`src/rtl/popcount_share_arbiter_if.sv`:
```
// Requester/result bus of the shared popcount arbiter; res_parity exists only with POPCNT_PARITY_EN.
interface popcount_share_arbiter_if #(
  parameter int N    = 16,
  parameter int NREQ = 4
);
  localparam int CW = $clog2(N + 1);
  localparam int IW = $clog2(NREQ);

  logic [NREQ-1:0]   req;
  logic [NREQ*N-1:0] req_data;
  logic [NREQ-1:0]   grant;
  logic              res_valid;
  logic              res_ready;
  logic [IW-1:0]     res_id;
  logic [CW-1:0]     res_count;
`ifdef POPCNT_PARITY_EN
  logic              res_parity;

  modport master (
    output req, req_data, res_ready,
    input  grant, res_valid, res_id, res_count, res_parity
  );

  modport slave (
    input  req, req_data, res_ready,
    output grant, res_valid, res_id, res_count, res_parity
  );
`else
  modport master (
    output req, req_data, res_ready,
    input  grant, res_valid, res_id, res_count
  );

  modport slave (
    input  req, req_data, res_ready,
    output grant, res_valid, res_id, res_count
  );
`endif
endinterface

```
`src/rtl/popcount_share_arbiter.sv`:
```
// Round-robin shared popcount: grants one requester, counts its word, returns count+id; POPCNT_PARITY_EN adds res_parity.
// Grant to res_valid is 2 cycles; the result is held under res_ready backpressure and arbitration pauses until it drains.
module popcount_share_arbiter #(
  parameter int N    = 16,
  parameter int NREQ = 4
) (
  input logic                   clk,
  input logic                   rst,
  popcount_share_arbiter_if.slave bus
);
  localparam int CW = $clog2(N + 1);
  localparam int IW = $clog2(NREQ);

  typedef enum logic [1:0] {IDLE, CALC, RESP} state_t;

  state_t          state;
  logic [IW-1:0]   ptr;
  logic [IW-1:0]   lat_id;
  logic [N-1:0]    lat_word;
  logic            res_valid;
  logic [IW-1:0]   res_id;
  logic [CW-1:0]   res_count;
  logic [CW-1:0]   lat_count;
  logic [NREQ-1:0] grant;
  logic [N-1:0]    words [NREQ];
  logic            win_found;
  logic [IW-1:0]   win_id;
  logic [N-1:0]    win_word;

  function automatic logic [CW-1:0] popcount(input logic [N-1:0] w);
    logic [CW-1:0] c;
    c = '0;
    for (int i = 0; i < N; i++) c = c + CW'(w[i]);
    return c;
  endfunction

  always_comb begin
    for (int k = 0; k < NREQ; k++) words[k] = bus.req_data[k*N +: N];
  end

  // First set request at or above ptr, wrapping past NREQ-1 back to 0.
  always_comb begin
    logic [IW-1:0] j;
    win_found = 1'b0;
    win_id    = '0;
    win_word  = '0;
    j         = '0;
    for (int i = 0; i < NREQ; i++) begin
      j = IW'((int'(ptr) + i) % NREQ);
      if (!win_found && bus.req[j]) begin
        win_found = 1'b1;
        win_id    = j;
        win_word  = words[j];
      end
    end
  end

  always_comb begin
    grant = '0;
    if (!rst && state == IDLE && win_found) grant[win_id] = 1'b1;
  end

  assign lat_count = popcount(lat_word);

  always_ff @(posedge clk) begin
    if (rst) begin
      state     <= IDLE;
      ptr       <= '0;
      lat_id    <= '0;
      lat_word  <= '0;
      res_valid <= 1'b0;
      res_id    <= '0;
      res_count <= '0;
    end else begin
      unique case (state)
        IDLE: begin
          if (win_found) begin
            lat_word <= win_word;
            lat_id   <= win_id;
            ptr      <= (win_id == IW'(NREQ - 1)) ? '0 : win_id + 1'b1;
            state    <= CALC;
          end
        end
        CALC: begin
          res_count <= lat_count;
          res_id    <= lat_id;
          res_valid <= 1'b1;
          state     <= RESP;
        end
        RESP: begin
          if (bus.res_ready) begin
            res_valid <= 1'b0;
            state     <= IDLE;
          end
        end
        default: state <= IDLE;
      endcase
    end
  end

`ifdef POPCNT_PARITY_EN
  logic res_parity;

  always_ff @(posedge clk) begin
    if (rst) res_parity <= 1'b0;
    else if (state == CALC) res_parity <= lat_count[0];
  end

  assign bus.res_parity = res_parity;
`endif

  assign bus.grant     = grant;
  assign bus.res_valid = res_valid;
  assign bus.res_id    = res_id;
  assign bus.res_count = res_count;
endmodule

```
`src/flat_wrapper.sv`:
```
// flat-port wrapper written by rule: the top's interface ports become plain ports
module popcount_share_arbiter_flat 
#(
  parameter int N    = 16,
  parameter int NREQ = 4
)
  (clk, rst, bus_req, bus_req_data, bus_res_ready, bus_grant, bus_res_valid, bus_res_id, bus_res_count);
  popcount_share_arbiter_if #(.N(N), .NREQ(NREQ)) bus_i ();
  input logic clk;
  input logic rst;
  input wire logic [$bits(bus_i.req)-1:0] bus_req;
  input wire logic [$bits(bus_i.req_data)-1:0] bus_req_data;
  input wire logic [$bits(bus_i.res_ready)-1:0] bus_res_ready;
  output wire logic [$bits(bus_i.grant)-1:0] bus_grant;
  output wire logic [$bits(bus_i.res_valid)-1:0] bus_res_valid;
  output wire logic [$bits(bus_i.res_id)-1:0] bus_res_id;
  output wire logic [$bits(bus_i.res_count)-1:0] bus_res_count;
  assign bus_i.req = bus_req;
  assign bus_i.req_data = bus_req_data;
  assign bus_i.res_ready = bus_res_ready;
  assign bus_grant = bus_i.grant;
  assign bus_res_valid = bus_i.res_valid;
  assign bus_res_id = bus_i.res_id;
  assign bus_res_count = bus_i.res_count;
  popcount_share_arbiter #(.N(N), .NREQ(NREQ)) u_core (.clk(clk), .rst(rst), .bus(bus_i));
endmodule
```
`config.mk`:
```
export PLATFORM = asap7
export DESIGN_NAME = popcount_share_arbiter_flat
export DESIGN_NICKNAME = d
export VERILOG_FILES = /design/src/rtl/popcount_share_arbiter_if.sv /design/src/rtl/popcount_share_arbiter.sv /design/src/flat_wrapper.sv
export SDC_FILE = /design/constraint.sdc
export NUM_CORES = 1
export LEC_CHECK = 0
export BUFFER_PORTS_ARGS = -buffer_cell BUFx2_ASAP7_75t_R
export CAP_MARGIN = 20
export CORE_ASPECT_RATIO = 0.75
export CORE_UTILIZATION = 52
export CORNER = BC
export CTS_CLUSTER_DIAMETER = 5
export DETAILED_ROUTE_END_ITERATION = 8
export PLACE_DENSITY_LB_ADDON = 0.08
export SYNTH_ARGS = -nofsm -noshare
export SYNTH_HDL_FRONTEND = slang
export SYNTH_SLANG_ARGS = --single-unit
```
`constraint.sdc`:
```
# times in ps, capacitances in fF
create_clock -name clk -period 772 [get_ports clk]
set_input_delay 154.4 -clock clk [delete_from_list [all_inputs] [get_ports clk]]
set_output_delay 154.4 -clock clk [all_outputs]
set_load 2 [all_outputs]
```
==> results of run 1 <==
[placed cells by master (no fill, tap or decap), types with 2 or more instances in the layout]
cell type,count
BUFx2,83
NOR2x1,4
OR4x1,3
AO222x2,5
BUFx4,5
AOI211x1,12
FAx1,10
AOI221x1,2
OAI21x1,3
OA31x2,16
AND3x1,11
OA211x2,31
BUFx3,4
AOI21x1,67
XNOR2x2,5
NAND2x1,16
AO221x1,13
INVx1,36
OR3x1,15
AND2x2,57
AND4x1,2
DFFHQNx1,29
AO21x1,40
OR2x2,2
OA21x2,21
INVx2,3
[logic make-up (layout without fill, tap and decap cells)]
| group | count (synthesis) | after routing | share of synthesized area |
|---|---|---|---|
| AO/OA/AOI/OAI | 212 | 212 | 0.486 |
| XOR/XNOR | 5 | 5 | 0.0147 |
| adder cells (fa/ha/maj) | 11 | 11 | 0.0399 |
| buffers and inverters | 85 | 133 | 0.113 |
| flip-flops | 30 | 30 | 0.161 |
| AND/OR/NAND/NOR | 113 | 113 | 0.186 |
[power groups by stage]
stage | Combinational (mW) | Sequential (mW) | Clock, mW
floorplan | 0.286 | 0.0910 | 0
global placement | 0.305 | 0.0930 | 0
detailed placement | 0.307 | 0.0930 | 0
CTS | 0.307 | 0.0910 | 0.0505
global route | 0.322 | 0.0917 | 0.0524
finish | 0.308 | 0.0910 | 0.0501
[stage by stage]
step | instances | power [mW] | util | hold slack, ps | setup slack [ps]
after global routing | 568 | 0.466 | 0.582 | 43.8 | 259
final | 568 | 0.449 | 0.582 | 42.7 | 264
after CTS | 568 | 0.449 | 0.582 | 43.0 | 275
after global placement | 560 | 0.398 | 0.573 | 42.5 | 279
after detailed placement | 560 | 0.400 | 0.573 | 42.3 | 275
after floorplan | 456 | 0.377 | - | 40.7 | 335
[state kept, by name, summed over array words and instances (netlist names)]
name,cells
u_core.bus.res_count,5
u_core.bus.res_id,2
u_core.bus.res_valid,1
u_core.lat_id,2
u_core.lat_word,16
u_core.ptr,2
u_core.state,2
[final timing paths]
check	end	depth (start not counted)	slack, ps	startpoint
setup / recovery	bus_grant[2]	7	264	bus_req[1]
hold / removal	u_core.lat_id[0]	1	43	u_core.lat_id[0]
setup reg to reg	u_core.bus.res_count[2]	15	364	u_core.lat_word[0]
hold reg to reg	u_core.lat_id[0]	1	43	u_core.lat_id[0]
[final cells by class]
type | instances | area [µm²] | area share
Clock buffer | 8 | 0.933 | 0.0158
Inverter | 39 | 1.75 | 0.0296
Multi-Input combinational cell | 341 | 39.6 | 0.668
Sequential cell | 30 | 8.76 | 0.148
Tap cell | 64 | 1.87 | 0.0315
Timing Repair Buffer | 86 | 6.33 | 0.107
[routing by layer]
| layer | global-route usage | up-vias | wire length (µm) |
|---|---|---|---|
| M1 | - | 1715 | - |
| M2 | 0.230 | 2360 | 482 |
| M3 | 0.172 | 236 | 523 |
| M4 | 0.0246 | 55 | 87 |
| M5 | 0.0307 | 0 | 50 |
| M6 | 0 | 0 | 0 |
| M7 | 0 | - | 0 |
[critical path, cell delays in order]
cell and delay (ps):
BUFx2 19, OR4x1 35, NAND3x1 16, BUFx3 43, NOR2x1 35, AND3x1 21, BUFx2 15
==> summary.txt, run 1 <==
GRT
  • First-pass GRT wire length: 1900 µm
  • GRT Total Usage: 0.0938
  • Total grt overflow: 0
  • Pin count of the biggest net entering global routing: 95
  • Vias in the first global route: 4,126

Timing
  • RSZ-0062 raised after global routing: no
  • Setup Skew: 2.10 ps
  • Slew headroom: 0.164
  • Hold Fails Final Rpt: 0
  • Setup TNS: 0 ps
  • Final Max Tran Viols: 0
  • Fmax: 1.97 GHz
  • Final Cycle Share: 0.658
  • Min Tclk post-route: 508 ps
  • Worst-margin pin slew: 267 ps
  • Setup violations, final: 0

Clock tree
  • Longest Clk Path Bufs: 2
  • H-tree depth: 2
  • Postcts setup bufs: 0
  • Quantity of gates resized following cts: 0
  • Root buffer cell: BUFx4
  • Clk slew on worst S/H paths: 15 ps
  • CTS tree: built
  • CTS buffer count: 5
  • Cts hold-fix bufs: 0
  • Clk sinks: 30
  • Clock Latency Late Sink: 40 ps

Worst hold path
  • Hold Crit Class: register to register

Floorplan
  • Die Y: 10.9 µm
  • Row cnt: 32
  • # IOs: 83
  • Die W: 13.8 µm
  • Starting Density: 0.536
  • Die area: 150 µm²
  • Core area: 102 µm²

Run status
  • Status: finished clean

Worst setup path
  • Worst EP arrival: 353 ps
  • Critical Path Sink Type: output pin
  • Req. time, crit path: 618 ps
  • Crit-path max FO: 38
  • Kind of critical path: input pin to output pin
  • CP Launch Type: input pin

Yosys
  • Seq cells post-synth: 30
  • Synth unique cells: 34
  • Area of the mapped netlist: 54.5 µm²
  • Synth Area per Inst: 0.119 µm²
  • Mapped Cells: 456
  • Syn Nets: 537
  • Cell taking the most area after synthesis: DFFHQNx1
  • Top-area cell type share of the netlist area: 0.161
  • Synth area leaders: DFFHQNx1 (16%), AOI21x1 (14%), AND2x2 (9.2%), OA211x2 (6.6%), AO21x1 (6.4%)
  • Top-count cell post-synth: AOI21x1
  • Top cells by count, synth: AOI21x1 (67), AND2x2 (57), AO21x1 (40)
  • Sequential element share of the synthesized area: 0.161
  • Synth warnings: 1
  • Post-synth top flop: DFFHQNx1
  • Synth async-reset ratio: 0

Power
  • Clock Power Share: 0.112
  • Sw Share: 0.429
  • Internal power: 0.257 mW
  • PD cells: 7590 mW/mm²
  • Flop pwr share: 0.202
  • Comb power frac: 0.686
  • VDD IR-drop max: 0.00313 V
  • Leak pwr: 34.6 nW
  • Net Switching: 0.193 mW

Final layout
  • P&R area growth vs syn: 8.67%
  • Fillcell total: 610
  • Final Net Count: 584
  • Share of cells above drive strength 1: 0.470
  • Ant. Diodes: 0
  • Post-route cell area: 59.2 µm²

Drt
  • Wirelength per Cell: 2.01 µm
  • DRT Wirelength: 1140 µm
  • ANT nets after route: 0
  • Pre-Repair DR Iteration Count: 4
  • Post-route DRC violation count: 0
  • Number of DRC markers in iteration 0: 106
  • Vias/cell: 7.69
  • Vias post-DR: 4,366

Placed design
  • Post-DP Area: 58.3 µm²
  • GPL Wtd Cong: 0.547
  • Post-DP HPWL: 860 µm
  • PortBufs: 82

Job
  • Max_cap viols: 0
No activity file was read; power rests on OpenSTA's default activity.
==> inputs of run 2 (changes only) <==
- clock period: 772 -> 509 ps (I/O delays scaled with it)
==> summary.txt, run 2 (synthesis results as in run 1) <==
Final layout
  • Commonest non-fill, non-tap cell in the layout: BUFx2
  • Biggest register: u_core.lat_word
  • Biggest regs: u_core.lat_word (16), u_core.bus.res_count (5)
  • Share of cells above drive strength 1: 0.471
  • Ant. Diodes: 0
  • Final Net Count: 585
  • Most frequent cells in the layout: BUFx2 (82), AOI21x1 (67), AND2x2 (57), AO21x1 (40), INVx1 (36)
  • P&R area growth vs syn: 8.54%
  • Largest register FFs: 16

GRT
  • Total grt overflow: 0
  • First-pass GRT wire length: 1910 µm
  • Vias in the first global route: 4,065
  • Pin count of the biggest net entering global routing: 56
  • GRT Total Usage: 0.0949

Placed design
  • Post-DP HPWL: 882 µm
  • PortBufs: 82
  • DP Worst Slack: 95.7 ps
  • GPL Wtd Cong: 0.558

Drt
  • M4 WL: 125 µm
  • DRT Wirelength: 1160 µm
  • Vias/cell: 7.72
  • M2 WL: 466 µm
  • Vias post-DR: 4,392
  • Routed wl M3: 524 µm
  • Wirelength per Cell: 2.04 µm
  • Post-route DRC violation count: 0
  • Pre-Repair DR Iteration Count: 4
  • Number of DRC markers in iteration 0: 122
  • ANT nets after route: 0

Clock tree
  • Cts hold-fix bufs: 0
  • Clk slew on worst S/H paths: 16 ps
  • H-tree depth: 2
  • Quantity of gates resized following cts: 0
  • CTS tree: built
  • CTS buffer count: 5
  • Clock Latency Late Sink: 41 ps
  • Postcts setup bufs: 0
  • Root buffer cell: BUFx4
  • Longest Clk Path Bufs: 2
  • Clk sinks: 30

Floorplan
  • # IOs: 83
  • Core area: 102 µm²
  • Row cnt: 32
  • Die area: 150 µm²
  • Die Y: 10.9 µm
  • Die W: 13.8 µm
  • Starting Density: 0.536

Worst setup path
  • Crit path largest cell delay: 86 ps
  • Crit-path max FO: 41
  • Kind of critical path: register to output pin
  • Critical Path Sink Type: output pin
  • Req. time, crit path: 407 ps
  • CP max-delay cell: DFFHQNx2
  • R2R Path Start: u_core.lat_word[0]
  • Crit path cell chain: INVx2, AND3x1, AO21x1, NOR3x1, AND3x1, BUFx2
  • CP Launch Type: register
  • Worst EP arrival: 348 ps
  • Cell mode on critical path: AND3x1
  • Worst Setup SP: u_core.ptr[0]

Timing
  • Setup TNS: 0 ps
  • Setup violations, final: 0
  • Worst-margin pin slew: 123 ps
  • Final Max Tran Viols: 0
  • Hold Fails Final Rpt: 0
  • RSZ-0062 raised after global routing: no
  • Final worst slack: 59.4 ps
  • Setup Skew: 2.37 ps
  • Min Tclk post-route: 450 ps
  • Fmax: 2.22 GHz
  • Final Cycle Share: 0.883
  • Slew headroom: 0.617

Power
  • Internal power: 0.371 mW
  • Leak pwr: 34.5 nW
  • Flop pwr share: 0.220
  • Comb power frac: 0.683
  • Sw Share: 0.443
  • Clock Power Share: 0.097
  • Net Switching: 0.296 mW
  • VDD IR-drop max: 0.00452 V
  • PD cells: 11,300 mW/mm²

Run status
  • Status: finished clean

Worst hold path
  • Hold path start: u_core.lat_id[0]
  • Hold Crit Class: register to register

Job
  • Max_cap viols: 0
run 2: path summary, 6_finish.rpt:
path | slack (ps) | endpoint | depth (start not counted)
min reg2reg | 42 | u_core.lat_id[0] | 1
max reg2reg | 104 | u_core.bus.res_count[2] | 15
max | 59 | bus_grant[0] | 6
min | 42 | u_core.lat_id[0] | 1
run 2: power groups by stage:
| stage | registers (mW) | logic [mW] | clock network [mW] |
|---|---|---|---|
| detailed placement | 0.150 | 0.457 | 0 |
| finish | 0.147 | 0.456 | 0.0645 |
| global route | 0.149 | 0.478 | 0.0684 |
| floorplan | 0.138 | 0.433 | 0 |
| global placement | 0.150 | 0.453 | 0 |
| CTS | 0.147 | 0.457 | 0.0655 |
run 2: metal layers:
layer | GRT usage | vias to the layer above | share of wire
M6 | 0 | 0 | 0
M3 | 0.171 | 236 | 0.45
M2 | 0.231 | 2380 | 0.40
M4 | 0.0346 | 59 | 0.11
M7 | 0 | - | 0
M1 | - | 1717 | -
M5 | 0.0266 | 0 | 0.040
run 2: final cells by class:
| class | count | area (µm²) |
|---|---|---|
| inverters | 39 | 1.75 |
| repair buffers | 87 | 6.42 |
| fillers | 580 | 42.6 |
| well taps | 64 | 1.87 |
| clock buffers | 6 | 0.627 |
| clock inverters | 2 | 0.146 |
| flip-flops and latches | 30 | 8.76 |
| multi-input cells | 341 | 39.6 |
run 2: worst max-delay path: cells and delay by family, from the launching register on:
family          cells  cell delay (ps)
flops               1               86
simple gates        3               78
buf+inv             2               75
compound gates      1               51
run 2: through the flow:
step,hold slack [ps],total power [mW],cell area (µm²),std cells,utilization
floorplan,40.7,0.571,54.5,456,-
global placement,42.3,0.602,58.3,561,0.574
detailed placement,42.4,0.607,58.3,561,0.574
CTS,42.8,0.670,59.1,569,0.581
global route,43.8,0.695,59.1,569,0.581
finish,42.5,0.667,59.1,569,0.581
==> inputs of run 3 (changes only) <==
- RECOVER_POWER: unset -> 100
==> summary.txt, run 3 (synthesis results as in run 1) <==
Floorplan
  • # IOs: 83
  • Core area: 102 µm²
  • Die area: 150 µm²
  • Die Y: 10.9 µm
  • Starting Density: 0.536
  • Row cnt: 32
  • Die W: 13.8 µm

GRT
  • Pin count of the biggest net entering global routing: 56
  • M2 Track Usage GR: 0.231
  • Total grt overflow: 0
  • First-pass GRT wire length: 1910 µm
  • M3 Use GR: 0.171
  • M4 Use GR: 0.0346
  • Vias in the first global route: 4,065
  • Grt peak-use layer: M2
  • GRT Total Usage: 0.0949

Placed design
  • Post-DP Area: 58.3 µm²
  • PortBufs: 82
  • Post-DP HPWL: 882 µm
  • GPL Wtd Cong: 0.558
  • DP Worst Slack: 95.7 ps
  • Dpl cells: 561

Drt
  • Vias post-DR: 4,364
  • Wirelength per Cell: 2.04 µm
  • Number of DRC markers in iteration 0: 99
  • Pre-Repair DR Iteration Count: 4
  • Vias/cell: 7.67
  • DRT Wirelength: 1160 µm
  • Post-route DRC violation count: 0
  • ANT nets after route: 0

Timing
  • Setup violations, final: 0
  • Final Max Tran Viols: 0
  • Worst-margin pin slew: 181 ps
  • Hold Fails Final Rpt: 0
  • RSZ-0062 raised after global routing: no
  • Fmax: 2.16 GHz
  • Final worst slack: 46.3 ps
  • Fin Hold WS: 42.5 ps
  • Slew headroom: 0.433
  • Min Tclk post-route: 463 ps
  • Setup TNS: 0 ps
  • Setup Skew: 2.52 ps
  • Final Cycle Share: 0.909

Clock tree
  • Cts hold-fix bufs: 0
  • Quantity of gates resized following cts: 0
  • Clock Latency Late Sink: 41 ps
  • CTS buffer count: 5
  • Root buffer cell: BUFx4
  • Clk slew on worst S/H paths: 16 ps
  • CTS tree: built
  • Longest Clk Path Bufs: 2
  • H-tree depth: 2
  • Postcts setup bufs: 0
  • Clk sinks: 30

Worst hold path
  • Hold Crit Class: register to register

Power
  • PD cells: 11,300 mW/mm²
  • Leak pwr: 34.5 nW
  • Total power: 0.668 mW
  • VDD IR-drop max: 0.00451 V

Final layout
  • Non-Filler Instances: 569
  • Share of cells above drive strength 1: 0.469
  • Biggest regs: u_core.lat_word (16), u_core.bus.res_count (5)
  • Commonest non-fill, non-tap cell in the layout: BUFx2
  • Most frequent cells in the layout: BUFx2 (83), AOI21x1 (67), AND2x2 (57), AO21x1 (40), INVx1 (37)
  • Biggest register: u_core.lat_word
  • Largest register FFs: 16
  • Final Util: 0.581
  • P&R area growth vs syn: 8.48%
  • Post-route cell area: 59.1 µm²
  • Ant. Diodes: 0
  • Final Net Count: 585

Run status
  • Status: finished clean

Worst setup path
  • Req. time, crit path: 407 ps
  • Kind of critical path: register to output pin
  • Delay-heaviest family, CP: buffers and inverters
  • Critical Path Sink Type: output pin
  • Crit-path max FO: 26
  • Crit path buf inv count: 2
  • Crit path largest cell delay: 98 ps
  • Crit path cell chain: INVx1, AO221x1, AOI22x1, NOR2x1, AND3x1, BUFx2
  • Worst EP arrival: 361 ps
  • CP Launch Type: register
  • CP max-delay cell: INVx1

Job
  • Max_cap viols: 0
-- run 3: cell count changes in the layout (fill, tap and decap cells not counted) --
cell	change
INVx2	-1
BUFx3	-1
INVx1	+1
BUFx2	+1
-- run 3: final timing paths --
path	start	end	slack, ps	cells past startpoint
worst max-delay path	u_core.ptr[1]	bus_grant[2]	46	6
worst min-delay path	u_core.lat_id[0]	u_core.lat_id[0]	42	1
worst min register to register	u_core.lat_id[0]	u_core.lat_id[0]	42	1
worst max register to register	u_core.lat_word[0]	u_core.bus.res_count[2]	104	15
-- run 3: cell type report --
cell class                 count  area, µm²
sequential                    30       8.76
clock inverter                 2      0.146
timing repair buffer          87       6.40
inverter                      39       1.74
multi-input combinational    341       39.6
clock buffer                   6      0.627
tap                           64       1.87
fill                         580       42.6
-- run 3: worst register-to-register path: stages (launching register included) --
cell and delay, ps:
DFFHQNx1 50, XNOR2x2 32, FAx1 31, INVx1 14, FAx1 37, INVx1 13
FAx1 40, INVx1 13, FAx1 31, INVx1 13, FAx1 17, INVx1 17
FAx1 24, XNOR2x2 30, XNOR2x2 20, OA211x2 18
-- run 3: where the power goes --
group | internal, mW | leakage, nW | switching (mW)
Combinational | 0.223 | 29.1 | 0.233
Sequential | 0.119 | 4.87 | 0.0279
Clock | 0.0302 | 0.565 | 0.0345
-- run 3: per-layer routing --
| layer | routed length (µm) | up-vias |
|---|---|---|
| M1 | - | 1717 |
| M7 | 0 | - |
| M6 | 0 | 0 |
| M2 | 468 | 2332 |
| M4 | 126 | 58 |
| M5 | 45 | 0 |
| M3 | 521 | 257 |
